<file path="src/rtl/reg_arb_pkg.sv">
// Shared sizing constants for the register-write arbiter and its round-robin picker.
package reg_arb_pkg;
  localparam int NREQ_DEF = 4;
  localparam int NREG_DEF = 8;
  localparam int AW       = $clog2(NREG_DEF);
  localparam int CNT_W    = 8;
  localparam logic [CNT_W-1:0] CNT_MAX = '1;
endpackage

</file>
<file path="src/rtl/rr_picker.sv">
// Round-robin picker: the first set bit of valid at or above ptr (wrapping) wins, one-hot.
module rr_picker #(
  parameter int N  = 4,
  parameter int PW = $clog2(N)
) (
  input  logic [N-1:0]  valid,
  input  logic [PW-1:0] ptr,
  output logic [N-1:0]  grant,
  output logic [PW-1:0] idx,
  output logic          hit
);
  int j;

  always_comb begin
    grant = '0;
    idx   = '0;
    hit   = 1'b0;
    j     = 0;
    for (int i = 0; i < N; i++) begin
      j = int'(ptr) + i;
      if (j >= N) j = j - N;
      if (!hit && valid[j]) begin
        grant[j] = 1'b1;
        idx      = PW'(j);
        hit      = 1'b1;
      end
    end
  end
endmodule

</file>
<file path="src/rtl/reg_write_arbiter.sv">
// Round-robin arbiter funnelling per-requester register writes into a single
// one-cycle-latency write port, with per-requester saturating grant counters.
module reg_write_arbiter
  import reg_arb_pkg::*;
#(
  parameter int NREQ = NREQ_DEF,
  parameter int NREG = NREG_DEF,
  localparam int ADDR_W = $clog2(NREG),
  localparam int SW = $clog2(NREQ)
) (
  input  logic                               i_clk,
  input  logic                               i_rst,
  input  logic [NREQ-1:0]                    i_req_valid,
  input  logic [NREQ-1:0][ADDR_W-1:0]        i_req_addr,
  input  logic [NREQ-1:0][31:0]              i_req_data,
  output logic [NREQ-1:0]                    o_req_ready,
  input  logic                               i_stall,
  input  logic                               i_cnt_clr,
  output logic [NREG-1:0]                    o_wr_enable,
  output logic [31:0]                        o_wr_data,
  output logic [SW-1:0]                      o_wr_src,
  output logic [NREQ-1:0][CNT_W-1:0]         o_grant_cnt
);
  // Handshake: requester k transfers in any cycle where i_req_valid[k] and
  // o_req_ready[k] are both high; it must hold valid/addr/data until then.
  // Ready is combinational and at most one-hot; stall or reset forces it low.
  logic [SW-1:0]     ptr;
  logic [NREQ-1:0]   cand;
  logic [NREQ-1:0]   grant;
  logic [SW-1:0]     pick_idx;
  logic              xfer;
  logic [ADDR_W-1:0] win_addr;
  logic [NREG-1:0]   next_en;

  assign cand = (i_stall || i_rst) ? '0 : i_req_valid;

  rr_picker #(.N(NREQ), .PW(SW)) u_picker (
    .valid (cand),
    .ptr   (ptr),
    .grant (grant),
    .idx   (pick_idx),
    .hit   (xfer)
  );

  assign o_req_ready = grant;
  assign win_addr    = i_req_addr[pick_idx];

  // Register 0 is read-only zero: its writes are accepted but never enabled.
  always_comb begin
    next_en = '0;
    if (xfer && (win_addr != '0) && (int'(win_addr) < NREG))
      next_en[win_addr] = 1'b1;
  end

  always_ff @(posedge i_clk or posedge i_rst) begin
    if (i_rst) begin
      ptr         <= '0;
      o_wr_enable <= '0;
      o_wr_data   <= '0;
      o_wr_src    <= '0;
    end else begin
      o_wr_enable <= next_en;
      if (xfer) begin
        o_wr_data <= i_req_data[pick_idx];
        o_wr_src  <= pick_idx;
        if (int'(pick_idx) == NREQ - 1) ptr <= '0;
        else                            ptr <= pick_idx + 1'b1;
      end
    end
  end

  // Clear has priority over a same-cycle increment.
  always_ff @(posedge i_clk or posedge i_rst) begin
    if (i_rst) begin
      o_grant_cnt <= '0;
    end else if (i_cnt_clr) begin
      o_grant_cnt <= '0;
    end else if (xfer && (o_grant_cnt[pick_idx] != CNT_MAX)) begin
      o_grant_cnt[pick_idx] <= o_grant_cnt[pick_idx] + 1'b1;
    end
  end
endmodule

</file>
<file path="config.mk">
export PLATFORM = ihp-sg13g2
export DESIGN_NAME = reg_write_arbiter
export DESIGN_NICKNAME = d
export VERILOG_FILES = /design/src/rtl/reg_arb_pkg.sv /design/src/rtl/rr_picker.sv /design/src/rtl/reg_write_arbiter.sv
export SDC_FILE = /design/constraint.sdc
export NUM_CORES = 1
export LEC_CHECK = 0
export BUFFER_PORTS_ARGS = -buffer_cell sg13g2_buf_2
export CELL_PAD_IN_SITES_DETAIL_PLACEMENT = 1
export CELL_PAD_IN_SITES_GLOBAL_PLACEMENT = 2
export CORE_AREA = 25 25 184 187
export DETAILED_ROUTE_END_ITERATION = 16
export DIE_AREA = 0 0 209 212
export GPL_TIMING_DRIVEN = 0
export PLACE_DENSITY_LB_ADDON = 0.1
export SYNTH_ARGS = -nofsm -noshare
export SYNTH_HDL_FRONTEND = slang
export SYNTH_HIERARCHICAL = 1
export SYNTH_SLANG_ARGS = --single-unit
</file>
<file path="constraint.sdc">
create_clock -name i_clk -period 2.1 [get_ports i_clk]
set_input_delay 0.105 -clock i_clk [delete_from_list [all_inputs] [get_ports i_clk]]
set_output_delay 0.105 -clock i_clk [all_outputs]
set_load 0.05 [all_outputs]
</file>
# Yosys cells after proc, flatten, opt, wreduce, memory -nomap -nowiden
# Index checks and enable logic that the tools add are counted.
[classes]
eq_ne = 2
bitwise = 3
magnitude_cmp = 16
muxes = 52
n_reduce_logical = 17
addsub = 9
[op_table]
columns = ["op", "count"]
rows = [
  ["$mux 32", 7],
  ["$ge 32x1->1 const B", 4],
  ["$lt 32x4->1 const B", 4],
  ["$ge 32x4->1 const B", 3],
  ["$sub 32x4->32 const B", 3],
  ["$bmux 32 s2", 1],
  ["$bwmux 32", 1],
  ["$mux 8", 3],
  ["$mux 4", 5],
  ["$mux 1", 17],
  ["$bmux 8 s2", 1],
  ["$demux 8 s2", 1],
  ["$or 4x4->4", 3],
  ["$logic_and 1x1->1", 11],
  ["$mux 2", 5],
  ["$add 8x1->8 const B", 1],
  ["$bmux 1 s2", 4],
  ["$demux 1 s2", 4],
  ["$ne 8x8->1 const B", 1],
  ["$add 2x2->3 const B", 2],
  ["$bmux 3 s2", 1],
  ["$lt 3x4->1 const B", 1],
  ["$sub 2x3->4 const B", 1],
  ["$add 2x1->3 const B", 1],
  ["other kinds (12)", 14],
]
[totals]
inputBits = 148
ff_bits = 76
wordCells = 107

# Longest topological paths before layout
# Gate-level depths: netlist of run 1.
[depth]
ltp_word = 22
depth_mapped = 14
depth_no_buf = 10

# Modules after synthesis
# The synthesis of run 1 kept the hierarchy.
[by_module_without_submodules]
columns = ["module", "cells_each", "area_each_um2", "seq_area_each_um2", "instances"]
rows = [
  ["reg_write_arbiter", 329, 7620.0, 3674.2, 1],
  ["rr_picker", 32, 312.1, 0.0, 1],
]

# Worst setup path after synthesis of run 1
# No wires, ideal clock.
[synth_path]
path_type = "input -> register"
from = "input port i_stall"
to = "register o_grant_cnt[5] (netlist bit)"
path_slack_ns = 0.339
cell_stages = 12
n_path_buf = 2
setup_ns = 0.127
arrival_ns = 1.635
cell_sequence = "nor2_1 and2_1 inv_1 o21ai_1 a221oi_1 buf_8 buf_16 mux4_1 nand4_1 nor3_1 o21ai_1 a21oi_1"
[synth_between]
elab_chain_len = 22
elab_cells_between_ends = 42
classes_between = "add/sub (1); order compare (2); eq/ne (1); mux (28); reduce/logical (10)"
[synth_rtl]
columns = ["item", "line", "rtl"]
rows = [
  ["from (decl)", "reg_write_arbiter.sv:17", "input logic i_stall,"],
  ["$logic_or 1x1->1 (*)", "reg_write_arbiter.sv:35", "assign cand = (i_stall || i_rst) ? '0 : i_req_valid;"],
  ["$mux 4 (*)", "reg_write_arbiter.sv:35", ""],
  ["named net cand[0]", "reg_write_arbiter.sv:28", "logic [NREQ-1:0] cand;"],
  ["$bmux 1 s2", "rr_picker.sv:22", "if (!hit && valid[j]) begin"],
  ["$mux 1 (implied by the code) (2 in series)", "rr_picker.sv:22", ""],
  ["$mux 1", "rr_picker.sv:22", ""],
  ["$logic_not 1->1", "rr_picker.sv:22", ""],
  ["$logic_and 1x1->1", "rr_picker.sv:22", ""],
  ["$mux 1", "rr_picker.sv:22", ""],
  ["$logic_not 1->1", "rr_picker.sv:22", ""],
  ["$logic_and 1x1->1", "rr_picker.sv:22", ""],
  ["$mux 1", "rr_picker.sv:22", ""],
  ["$logic_not 1->1", "rr_picker.sv:22", ""],
  ["$logic_and 1x1->1", "rr_picker.sv:22", ""],
  ["$mux 2 (*)", "rr_picker.sv:22", ""],
  ["named net pick_idx[0]", "reg_write_arbiter.sv:30", "logic [SW-1:0] pick_idx;"],
  ["branches (longest 7 deep; another with $add 8x1->8)", "--", ""],
  ["to (signal, indexed assignment)", "reg_write_arbiter.sv:79", "o_grant_cnt[pick_idx] <= o_grant_cnt[pick_idx] + 1'b1;"],
  ["to (decl)", "reg_write_arbiter.sv:22", "output logic [NREQ-1:0][CNT_W-1:0] o_grant_cnt"],
]
# Mark *: on every way through the listed nets, which the timed path passes. The select of a mux whose other input is x is not followed.
# A chain may end at the register's enable or synchronous reset.

# Worst setup path after layout of run 1
[layout_path]
from = "register ptr[0]"
to = "register o_grant_cnt[1] (netlist bit)"
[layout_between]
elab_chain_len = 22
elab_cells_between_ends = 55
classes_between = "add/sub (8); order compare (6); eq/ne (1); mux (31); reduce/logical (9)"
[layout_rtl]
columns = ["item", "line", "rtl"]
rows = [
  ["from (decl)", "reg_write_arbiter.sv:27", "logic [SW-1:0] ptr;"],
  ["from (signal assigned)", "reg_write_arbiter.sv:67", "else ptr <= pick_idx + 1'b1;"],
  ["branches (longest 14 deep; another with $sub 32x4->32)", "--", ""],
  ["$mux 2 (*)", "rr_picker.sv:22", ""],
  ["named net pick_idx[0]", "reg_write_arbiter.sv:30", ""],
  ["branches (longest 7 deep; another with $add 8x1->8)", "--", ""],
]
# Marked as above.

==> results_dict.tcl, run 1 <==
set metrics [dict create \
    gp_congestion 0.5995 \
    mostFrequentLayoutCell "buf_2" \
    numPortBuffers 223 \
    relSlewSlack_pct 83.72 \
    vias 3978 \
    outcome "complete, but fails checks" \
    coreArea_sq_um 25150 \
    root_buffer "buf_8" \
    period_share_pct 92.73 \
    first_pass_iters 4 \
    drv_fanout 1 \
    final_antenna_net_count 0 \
    synth.avg_cell_area_sq_um 21.97 \
    path_max_fanout 8 \
    die_h_um 212 \
    grt_overflow_total 0 \
    viasPerCell 6.083 \
    critPathKind "reg2reg" \
    htreeDepth 4 \
    critPathTopFamily "buffers and inverters" \
    leakagePower_nw 902.0 \
    syn_area_sq_um 7933 \
    synth_area_leader_cell "dfrbpq_1" \
    fin_skew_ns 0.008697 \
    whs_ns 0.1257 \
    post-dp-hpwl_mm 21.65 \
    powerDensity_nw_per_um2 443.2 \
    routed_wl_mm 26.06 \
    end_kind "register" \
    start_kind "register" \
    grt_pass1_vias 4452 \
    final_cell_mix "232 x buf_2, 73 x dfrbpq_1, 52 x buf_1" \
    grt_antenna_before_repair 0 \
    yosysTopAreaCellShare_pct 46.32 \
    slowest_delay_ns 0.23 \
    hold_violations 0 \
    place_ws_ns -0.7420 \
    synth_cell_type_count 29 \
    die_w_um 209 \
    wl_per_cell_um 39.85 \
    dr.first_iter.drc_count 205 \
    worst_slack_ns 0.1527 \
    fin_crit_ns 1.947 \
    area_growth_pct 41.31 \
    synth_warnings 4 \
    maxSlewViolCount 0 \
    cp_data_arrival_time_ns 2.13 \
    irDropWorstVdd_mv 7.915 \
    worst_pin_slew_ns 0.4082 \
    netlist_instances 361 \
    critPathBufInv 5 \
    die_area_sq_um 44310 \
    num_tap_cells 0 \
    initial_utilization_pct 31.54 \
    ys_seq_area_share_pct 46.32 \
    path_cells "nand2b_1 > o21ai_1 > a221oi_1 > buf_8 > buf_16 > buf_4 > mux4_1 > nand4_1 > buf_2 > o21ai_1 > buf_4 > mux2_1" \
    synth_area_leaders "dfrbpq_1 46%, mux4_1 21%, mux2_1 9.4%" \
    cts_tree "done" \
    track_usage_pct 7.721 \
    cp_data_required_time_ns 2.28 \
    diodes 0 \
    row_count 42 \
    grt_max_degree 17 \
    drive_gt1_share_pct 41.74 \
    setup_viol 0 \
    clk_pin_slew_ns 0.03 \
    num_io_pins 226 \
    clk-insertion-delay-late_ns 0.30 \
    syn_nets 509 \
    failed_checks "fanout limit" \
    grt_pass1_wl_mm 37.30 \
    final_net_count 799 \
    fmax_ghz 0.5135 \
    cts.sinks 75 \
    drv_cap 0 \
    post-route-drc-count 0 \
    hp-class "in2reg" \
    cts.path.max_buffers 2 \
    synth-seq-cells 75 \
    cts_buffers 17 \
    critPathSlowestCell "mux4_1" \
]
-- cell families (layout without fill, tap and decap cells) --
group                     Yosys count  count (layout)  synth area share (%)
other                               1               1               0.09150
AOI/OAI and AO/OA                  58              58                 7.497
muxes                              84              84                 30.03
xor gates and xnor gates            5               5                0.9150
and+or+nand+nor                    90              90                 9.630
buffers and inverters              48             341                 5.513
DFF                                75              75                 46.32
-- power breakdown --
group / switching [mW] / internal (mW)
Combinational: 0.619 / 0.487
Sequential: 0.0603 / 2.16
Clock: 0.494 / 1.15
Total: 1.17 / 3.79
-- worst paths after layout --
path	cells past startpoint	start	to	slack (ns)
max	12	ptr[0]	o_grant_cnt[1]	0.15
min	3	i_cnt_clr	o_grant_cnt[2]	0.13
max reg2reg	12	ptr[0]	o_grant_cnt[1]	0.15
min reg2reg	2	o_wr_src[0]	o_wr_src[0]	0.31
max in group asynchronous	7	i_rst	o_wr_enable[2]	1.03
min in group asynchronous	4	i_rst	o_grant_cnt[5]	0.36
-- per-stage QoR --
stage	instances	TNS, ns	area (sq um)	power (mW)	utilization, %
6_report	654	0	11210	4.968	44.57
5_1_grt	654	-0.0007565	11210	5.131	44.57
4_1_cts	647	0	11140	5.000	44.28
3_5_place_dp	619	-30.62	10210	3.334	40.60
3_3_place_gp	584	-15.39	9956	3.308	39.59
2_1_floorplan	361	0	7933	2.952	-
-- layout make-up --
cell class	count	area (sq um)
fillers	1659	13940
multi-input cells	237	3827
flip-flops and latches	75	3678
repair buffers	271	2453
clock buffers	17	749.3
plain buffers	32	381.0
inverters	16	87.09
clock inverters	5	27.22
tie cells	1	7.258
-- synthesized netlist by cell type (all sizes together) --
library cell,instances
o21ai,18
nand2b,6
or2,5
nand3,6
and4,1
nand2,16
a22oi,12
or4,1
mux2,41
buf,32
nor3,5
dfrbpq,75
mux4,43
nand4,3
inv,16
nor2,26
tielo,1
xor2,1
and2,6
xnor2,4
a21o,1
a221oi,8
a21oi,19
nor2b,14
and3,1
-- tightest hold or removal path, delay by kind of cell --
family	cells	cell delay, ns
buffers and inverters	1	0.13
muxes	1	0.10
and+or+nand+nor	1	0.06
-- layer usage --
metal,vias up,GRT usage [%],wire (um)
Metal1,2029,-,-
Metal2,1930,18.67,13910
Metal3,19,12.84,12100
Metal4,0,0,57
Metal5,-,0,0
-- sequential cells by signal (all words and copies together), names as in the netlist --
register / cells
o_grant_cnt: 32
o_wr_data: 32
o_wr_enable: 7
o_wr_src: 2
ptr: 2
-- repair_timing --
action	in CTS	in global routing
setup buffers	6	7
resized for setup	24	7
hold buffers	0	0
endpoints found under the setup margin	71	58
pin swaps	0	4
(Power assumes the default switching activity.)
==> run 2: changes to the inputs <==
CELL_PAD_IN_SITES_DETAIL_PLACEMENT = 0   (was 1)
CELL_PAD_IN_SITES_GLOBAL_PLACEMENT = 1   (was 2)
CORE_AREA = 25 25 169 172   (was 25 25 184 187)
DIE_AREA = 0 0 194 197   (was 0 0 209 212)
==> results_dict.tcl, run 2 (synthesis gave the netlist of run 1 again) <==
set metrics [dict create \
    cts.sinks 75 \
    root_buffer "buf_8" \
    grt_antenna_before_repair 0 \
    p_sw_share_pct 23.27 \
    final_net_count 802 \
    first_pass_iters 4 \
    dr.first_iter.drc_count 263 \
    clk_pin_slew_ns 0.03 \
    irDropWorstVdd_mv 4.278 \
    vias 3929 \
    fmax_ghz 0.5045 \
    p_clk_share_pct 33.0 \
    outcome "complete, but fails checks" \
    die_area_sq_um 38220 \
    p_total_mw 4.935 \
    critPathKind "reg2reg" \
    drive_gt1_share_pct 41.40 \
    cts.path.max_buffers 2 \
    powerDensity_nw_per_um2 441.5 \
    cts_tree "done" \
    worst_pin_slew_ns 0.2579 \
    post_dp_cell_area_sq_um 10210 \
    failed_checks "fanout limit" \
    cp_data_arrival_time_ns 2.16 \
    use_metal4_pct 0.1843 \
    drv_fanout 1 \
    tns_ns 0 \
    die_h_um 197 \
    end_kind "register" \
    finalInstanceArea_sq_um 11180 \
    track_usage_pct 8.188 \
    period_share_pct 94.38 \
    start_kind "register" \
    final_antenna_net_count 0 \
    num_tap_cells 0 \
    initial_utilization_pct 38.48 \
    metal3_usage_pct 12.78 \
    grt_max_degree 17 \
    hold_violations 0 \
    drv_cap 0 \
    coreArea_sq_um 20620 \
    p_int_mw 3.786 \
    wl_metal3_mm 10.64 \
    fin_crit_ns 1.982 \
    htreeDepth 4 \
    area_growth_pct 40.92 \
    relSlewSlack_pct 89.71 \
    post-dp-hpwl_mm 19.59 \
    cp_data_required_time_ns 2.28 \
    clk-insertion-delay-late_ns 0.30 \
    power.share.sequential_pct 44.9 \
    fin_skew_ns 0.01525 \
    busiest_layer "Metal2" \
    diodes 0 \
    switchingPower_mw 1.148 \
    regToRegStartpoint "ptr[1]" \
    rsz0062_at_grt "no" \
    largestRegisters "o_grant_cnt x32, o_wr_data x32, o_wr_enable x7" \
    maxSlewViolCount 0 \
    final_cell_mix "240 x buf_2, 74 x dfrbpq_1, 54 x buf_1" \
    whs_ns 0.1334 \
    wl_metal2_mm 12.52 \
    cts_buffers 17 \
    grt_overflow_total 0 \
    mostFrequentLayoutCell "buf_2" \
    crit_start "ptr[1]" \
    post-route-drc-count 0 \
    power_frac_comb_pct 22.1 \
    gp_congestion 0.5848 \
    routed_wl_mm 23.74 \
    path_max_fanout 8 \
    hp-class "in2reg" \
    die_w_um 194 \
    setup_viol 0 \
    hold_start "i_cnt_clr" \
    row_count 38 \
    grt_pass1_vias 4192 \
    numPortBuffers 223 \
    grtUsagemetal2_pct 20.56 \
    dr_wl_metal4_um 585 \
    grt_pass1_wl_mm 33.82 \
    wl_per_cell_um 36.13 \
    leakagePower_nw 678.0 \
    num_io_pins 226 \
    viasPerCell 5.980 \
]
-- run 2: changes by cell type in the layout (fill, tap and decap cells not counted), sizes merged --
cell | previous run | this run
buf | 320 | 323
-- run 2: metal layers --
| layer | vias to the layer above | part of all wire (%) |
|---|---|---|
| Metal5 | - | 0 |
| Metal1 | 2042 | - |
| Metal4 | 2 | 2.5 |
| Metal2 | 1816 | 53 |
| Metal3 | 69 | 45 |
-- run 2: layout make-up --
type                            instances  area (sq um)
Sequential cell                        75          3676
Buffer                                 32         368.3
Clock buffer                           17         749.3
Fill cell                            1124          9437
Clock inverter                          5         27.22
Timing Repair Buffer                  274          2442
Inverter                               16         87.09
Tie cell                                1         7.258
Multi-Input combinational cell        237          3821
-- run 2: worst max-delay path, stage by stage, from the launching register on --
cell	delay (ns)
dfrbpq_2	0.20
buf_8	0.08
buf_2	0.11
a221oi_1	0.21
buf_8	0.14
buf_16	0.07
buf_4	0.12
mux4_1	0.20
buf_1	0.09
nand4_1	0.09
buf_2	0.12
o21ai_1	0.09
buf_2	0.16
mux2_1	0.18
-- run 2: per-stage QoR --
stage / utilization, % / worst slack (ns) / instances
floorplan: - / 0.3390 / 361
global placement: 48.29 / -0.1588 / 584
detailed placement: 49.52 / -0.4995 / 619
CTS: 53.71 / 0.004959 / 647
global route: 54.22 / 0.007890 / 657
finish: 54.22 / 0.1179 / 657
-- run 2: repair_timing --
item	in CTS	in global routing
setup buffers	6	10
pin swaps	0	2
hold buffers	0	0
gates cloned	0	0
gates resized for setup	12	10
endpoints found under the setup margin	66	56
-- run 2: final timing paths --
kind                                         to  slack, ns  cells past startpoint
worst min register to register      o_wr_src[0]       0.29                      2
worst max register to register  o_grant_cnt[26]       0.12                     13
min in group asynchronous         o_wr_data[31]       0.36                      4
worst min-delay path             o_grant_cnt[2]       0.13                      3
max in group asynchronous        o_wr_enable[5]       1.24                      6
worst max-delay path            o_grant_cnt[26]       0.12                     13
-- run 2: power by group through the flow --
stage / clock, mW / sequential (mW) / combinational [mW]
floorplan: 0 / 2.52 / 0.432
global placement: 0 / 2.24 / 1.06
detailed placement: 0 / 2.23 / 1.08
CTS: 1.66 / 2.22 / 1.09
global route: 1.72 / 2.23 / 1.16
finish: 1.63 / 2.22 / 1.09
==> run 3: changes to the inputs <==
BUFFER_PORTS_ARGS = default   (was -buffer_cell sg13g2_buf_2)
CORE_AREA = 25 25 154 157   (was 25 25 169 172)
DIE_AREA = 0 0 179 182   (was 0 0 194 197)
DONT_BUFFER_PORTS = 1   (was default)
==> results_dict.tcl, run 3 (synthesis gave the netlist of run 1 again) <==
set metrics [dict create \
    wl_per_cell_um 48.21 \
    diodes 0 \
    gp_congestion 0.6142 \
    final_net_count 573 \
    htreeDepth 4 \
    failed_checks "fanout limit" \
    leakagePower_nw 535.0 \
    cts.sinks 75 \
    cts_tree "done" \
    setup_viol 0 \
    die_w_um 179 \
    clk-insertion-delay-late_ns 0.33 \
    powerDensity_nw_per_um2 460.9 \
    maxSlewViolCount 0 \
    drv_fanout 1 \
    rsz0062_at_grt "no" \
    critPathKind "reg2reg" \
    numPortBuffers 0 \
    die_area_sq_um 32580 \
    final_antenna_net_count 0 \
    cts.path.max_buffers 2 \
    path_cells "nand2b_1 > a21oi_1 > a21oi_1 > buf_8 > buf_8 > buf_2 > buf_1 > buf_1 > mux4_1 > mux2_1" \
    critPathSlowestCell "buf_1" \
    vias 3118 \
    cp_data_arrival_time_ns 2.16 \
    drive_gt1_share_pct 11.68 \
    hp-class "in2reg" \
    viasPerCell 7.285 \
    num_tap_cells 0 \
    grt_overflow_total 0 \
    r2r_slack_ns 0.16 \
    grt_max_degree 17 \
    grt_antenna_before_repair 0 \
    slowest_delay_ns 0.34 \
    num_io_pins 226 \
    row_count 34 \
    area_growth_pct 10.70 \
    mostFrequentLayoutCell "dfrbpq_1" \
    track_usage_pct 8.473 \
    grt_pass1_vias 3372 \
    path_max_fanout 8 \
    root_buffer "buf_4" \
    initial_utilization_pct 48.16 \
    period_share_pct 92.52 \
    outcome "complete, but fails checks" \
    regToRegStartpoint "ptr[0]" \
    end_kind "register" \
    rr_endpoint "o_wr_data[19]" \
    irDropWorstVdd_mv 3.454 \
    clk_pin_slew_ns 0.03 \
    post_dp_cell_area_sq_um 8165 \
    start_kind "register" \
    dr.first_iter.drc_count 143 \
    fmax_ghz 0.5147 \
    cts_buffers 17 \
    crit_start "ptr[0]" \
    post-dp-hpwl_mm 17.06 \
    drv_cap 0 \
    fin_crit_ns 1.943 \
    p_total_mw 4.047 \
    cp_data_required_time_ns 2.32 \
    grt_pass1_wl_mm 29.02 \
    fin_skew_ns 0.006893 \
    worst_pin_slew_ns 0.7103 \
    routed_wl_mm 20.63 \
    first_pass_iters 4 \
    cts_hold_buf 0 \
    final_cell_mix "74 x dfrbpq_1, 47 x buf_1, 43 x mux4_1" \
    coreArea_sq_um 16470 \
    relSlewSlack_pct 71.67 \
    endpoint "o_wr_data[19]" \
    post-route-drc-count 0 \
    die_h_um 182 \
    largestRegisters "o_grant_cnt x32, o_wr_data x32, o_wr_enable x7" \
    finalInstanceArea_sq_um 8782 \
    tns_ns 0 \
    fill_cells 886 \
    hold_violations 0 \
    reg2regPathDepth 10 \
]
-- run 3: changes by cell type in the layout (fill, tap and decap cells not counted) --
cell / delta
buf_4: +3
buf_2: -225
buf_8: +16
buf_1: -7
buf_16: -16
-- run 3: how the worst min path moves through the flow --
stage | start | end | slack, ns | cells after the start
2_1_floorplan | ptr[0] | ptr[0] | 0.31 | 2
6_report | i_req_data[73] | o_wr_data[9] | 0.05 | 2
4_1_cts | i_req_data[68] | o_wr_data[4] | 0.04 | 2
3_5_place_dp | ptr[0] | ptr[0] | 0.33 | 2
3_3_place_gp | ptr[0] | ptr[0] | 0.34 | 2
5_1_grt | i_req_data[87] | o_wr_data[23] | 0.003 | 2
-- run 3: layout make-up --
class | count | area (sq um) | share of cell area, %
buffer | 32 | 366.5 | 4.174
tie | 1 | 7.258 | 0.08264
clock buffer | 17 | 391.9 | 4.463
sequential | 75 | 3676 | 41.86
multi-input combinational | 237 | 3821 | 43.51
clock inverter | 5 | 27.22 | 0.3099
inverter | 16 | 87.09 | 0.9917
timing repair buffer | 45 | 404.6 | 4.607
-- run 3: critical path: cells and delay by family (launching register included) --
family,cells,cell delay [ns]
compound gates,2,0.19
mux,2,0.45
buf+inv,5,0.85
simple gates,1,0.12
flops,1,0.21
-- run 3: report_power, final --
group / total [mW] / switching, mW / internal (mW)
combinational: 0.534 / 0.212 / 0.322
clock: 0.962 / 0.381 / 0.580
sequential: 2.55 / 0.393 / 2.16
total: 4.05 / 0.985 / 3.06
-- run 3: through the flow --
stage / hold WS (ns) / util, % / worst slack (ns) / std cells
3_3_place_gp: 0.3356 / 48.16 / -0.04491 / 361
2_1_floorplan: 0.3064 / - / 0.3390 / 361
5_1_grt: 0.002552 / 53.32 / 0.009062 / 428
6_report: 0.05182 / 53.32 / 0.1570 / 428
4_1_cts: 0.03551 / 52.59 / 0.001316 / 418
3_5_place_dp: 0.3331 / 49.57 / -0.5991 / 393
-- run 3: metal layers --
metal   routed length (um)  global-route usage (%)
Metal3                9863                   14.52
Metal5                  10                       0
Metal4                 434                 0.05470
Metal2               10330                   19.76
-- run 3: repair_timing --
item,in CTS,in global routing
hold endpoints to repair,0,0
gates resized for setup,15,12
setup buffers,3,8
setup endpoints to repair,70,57
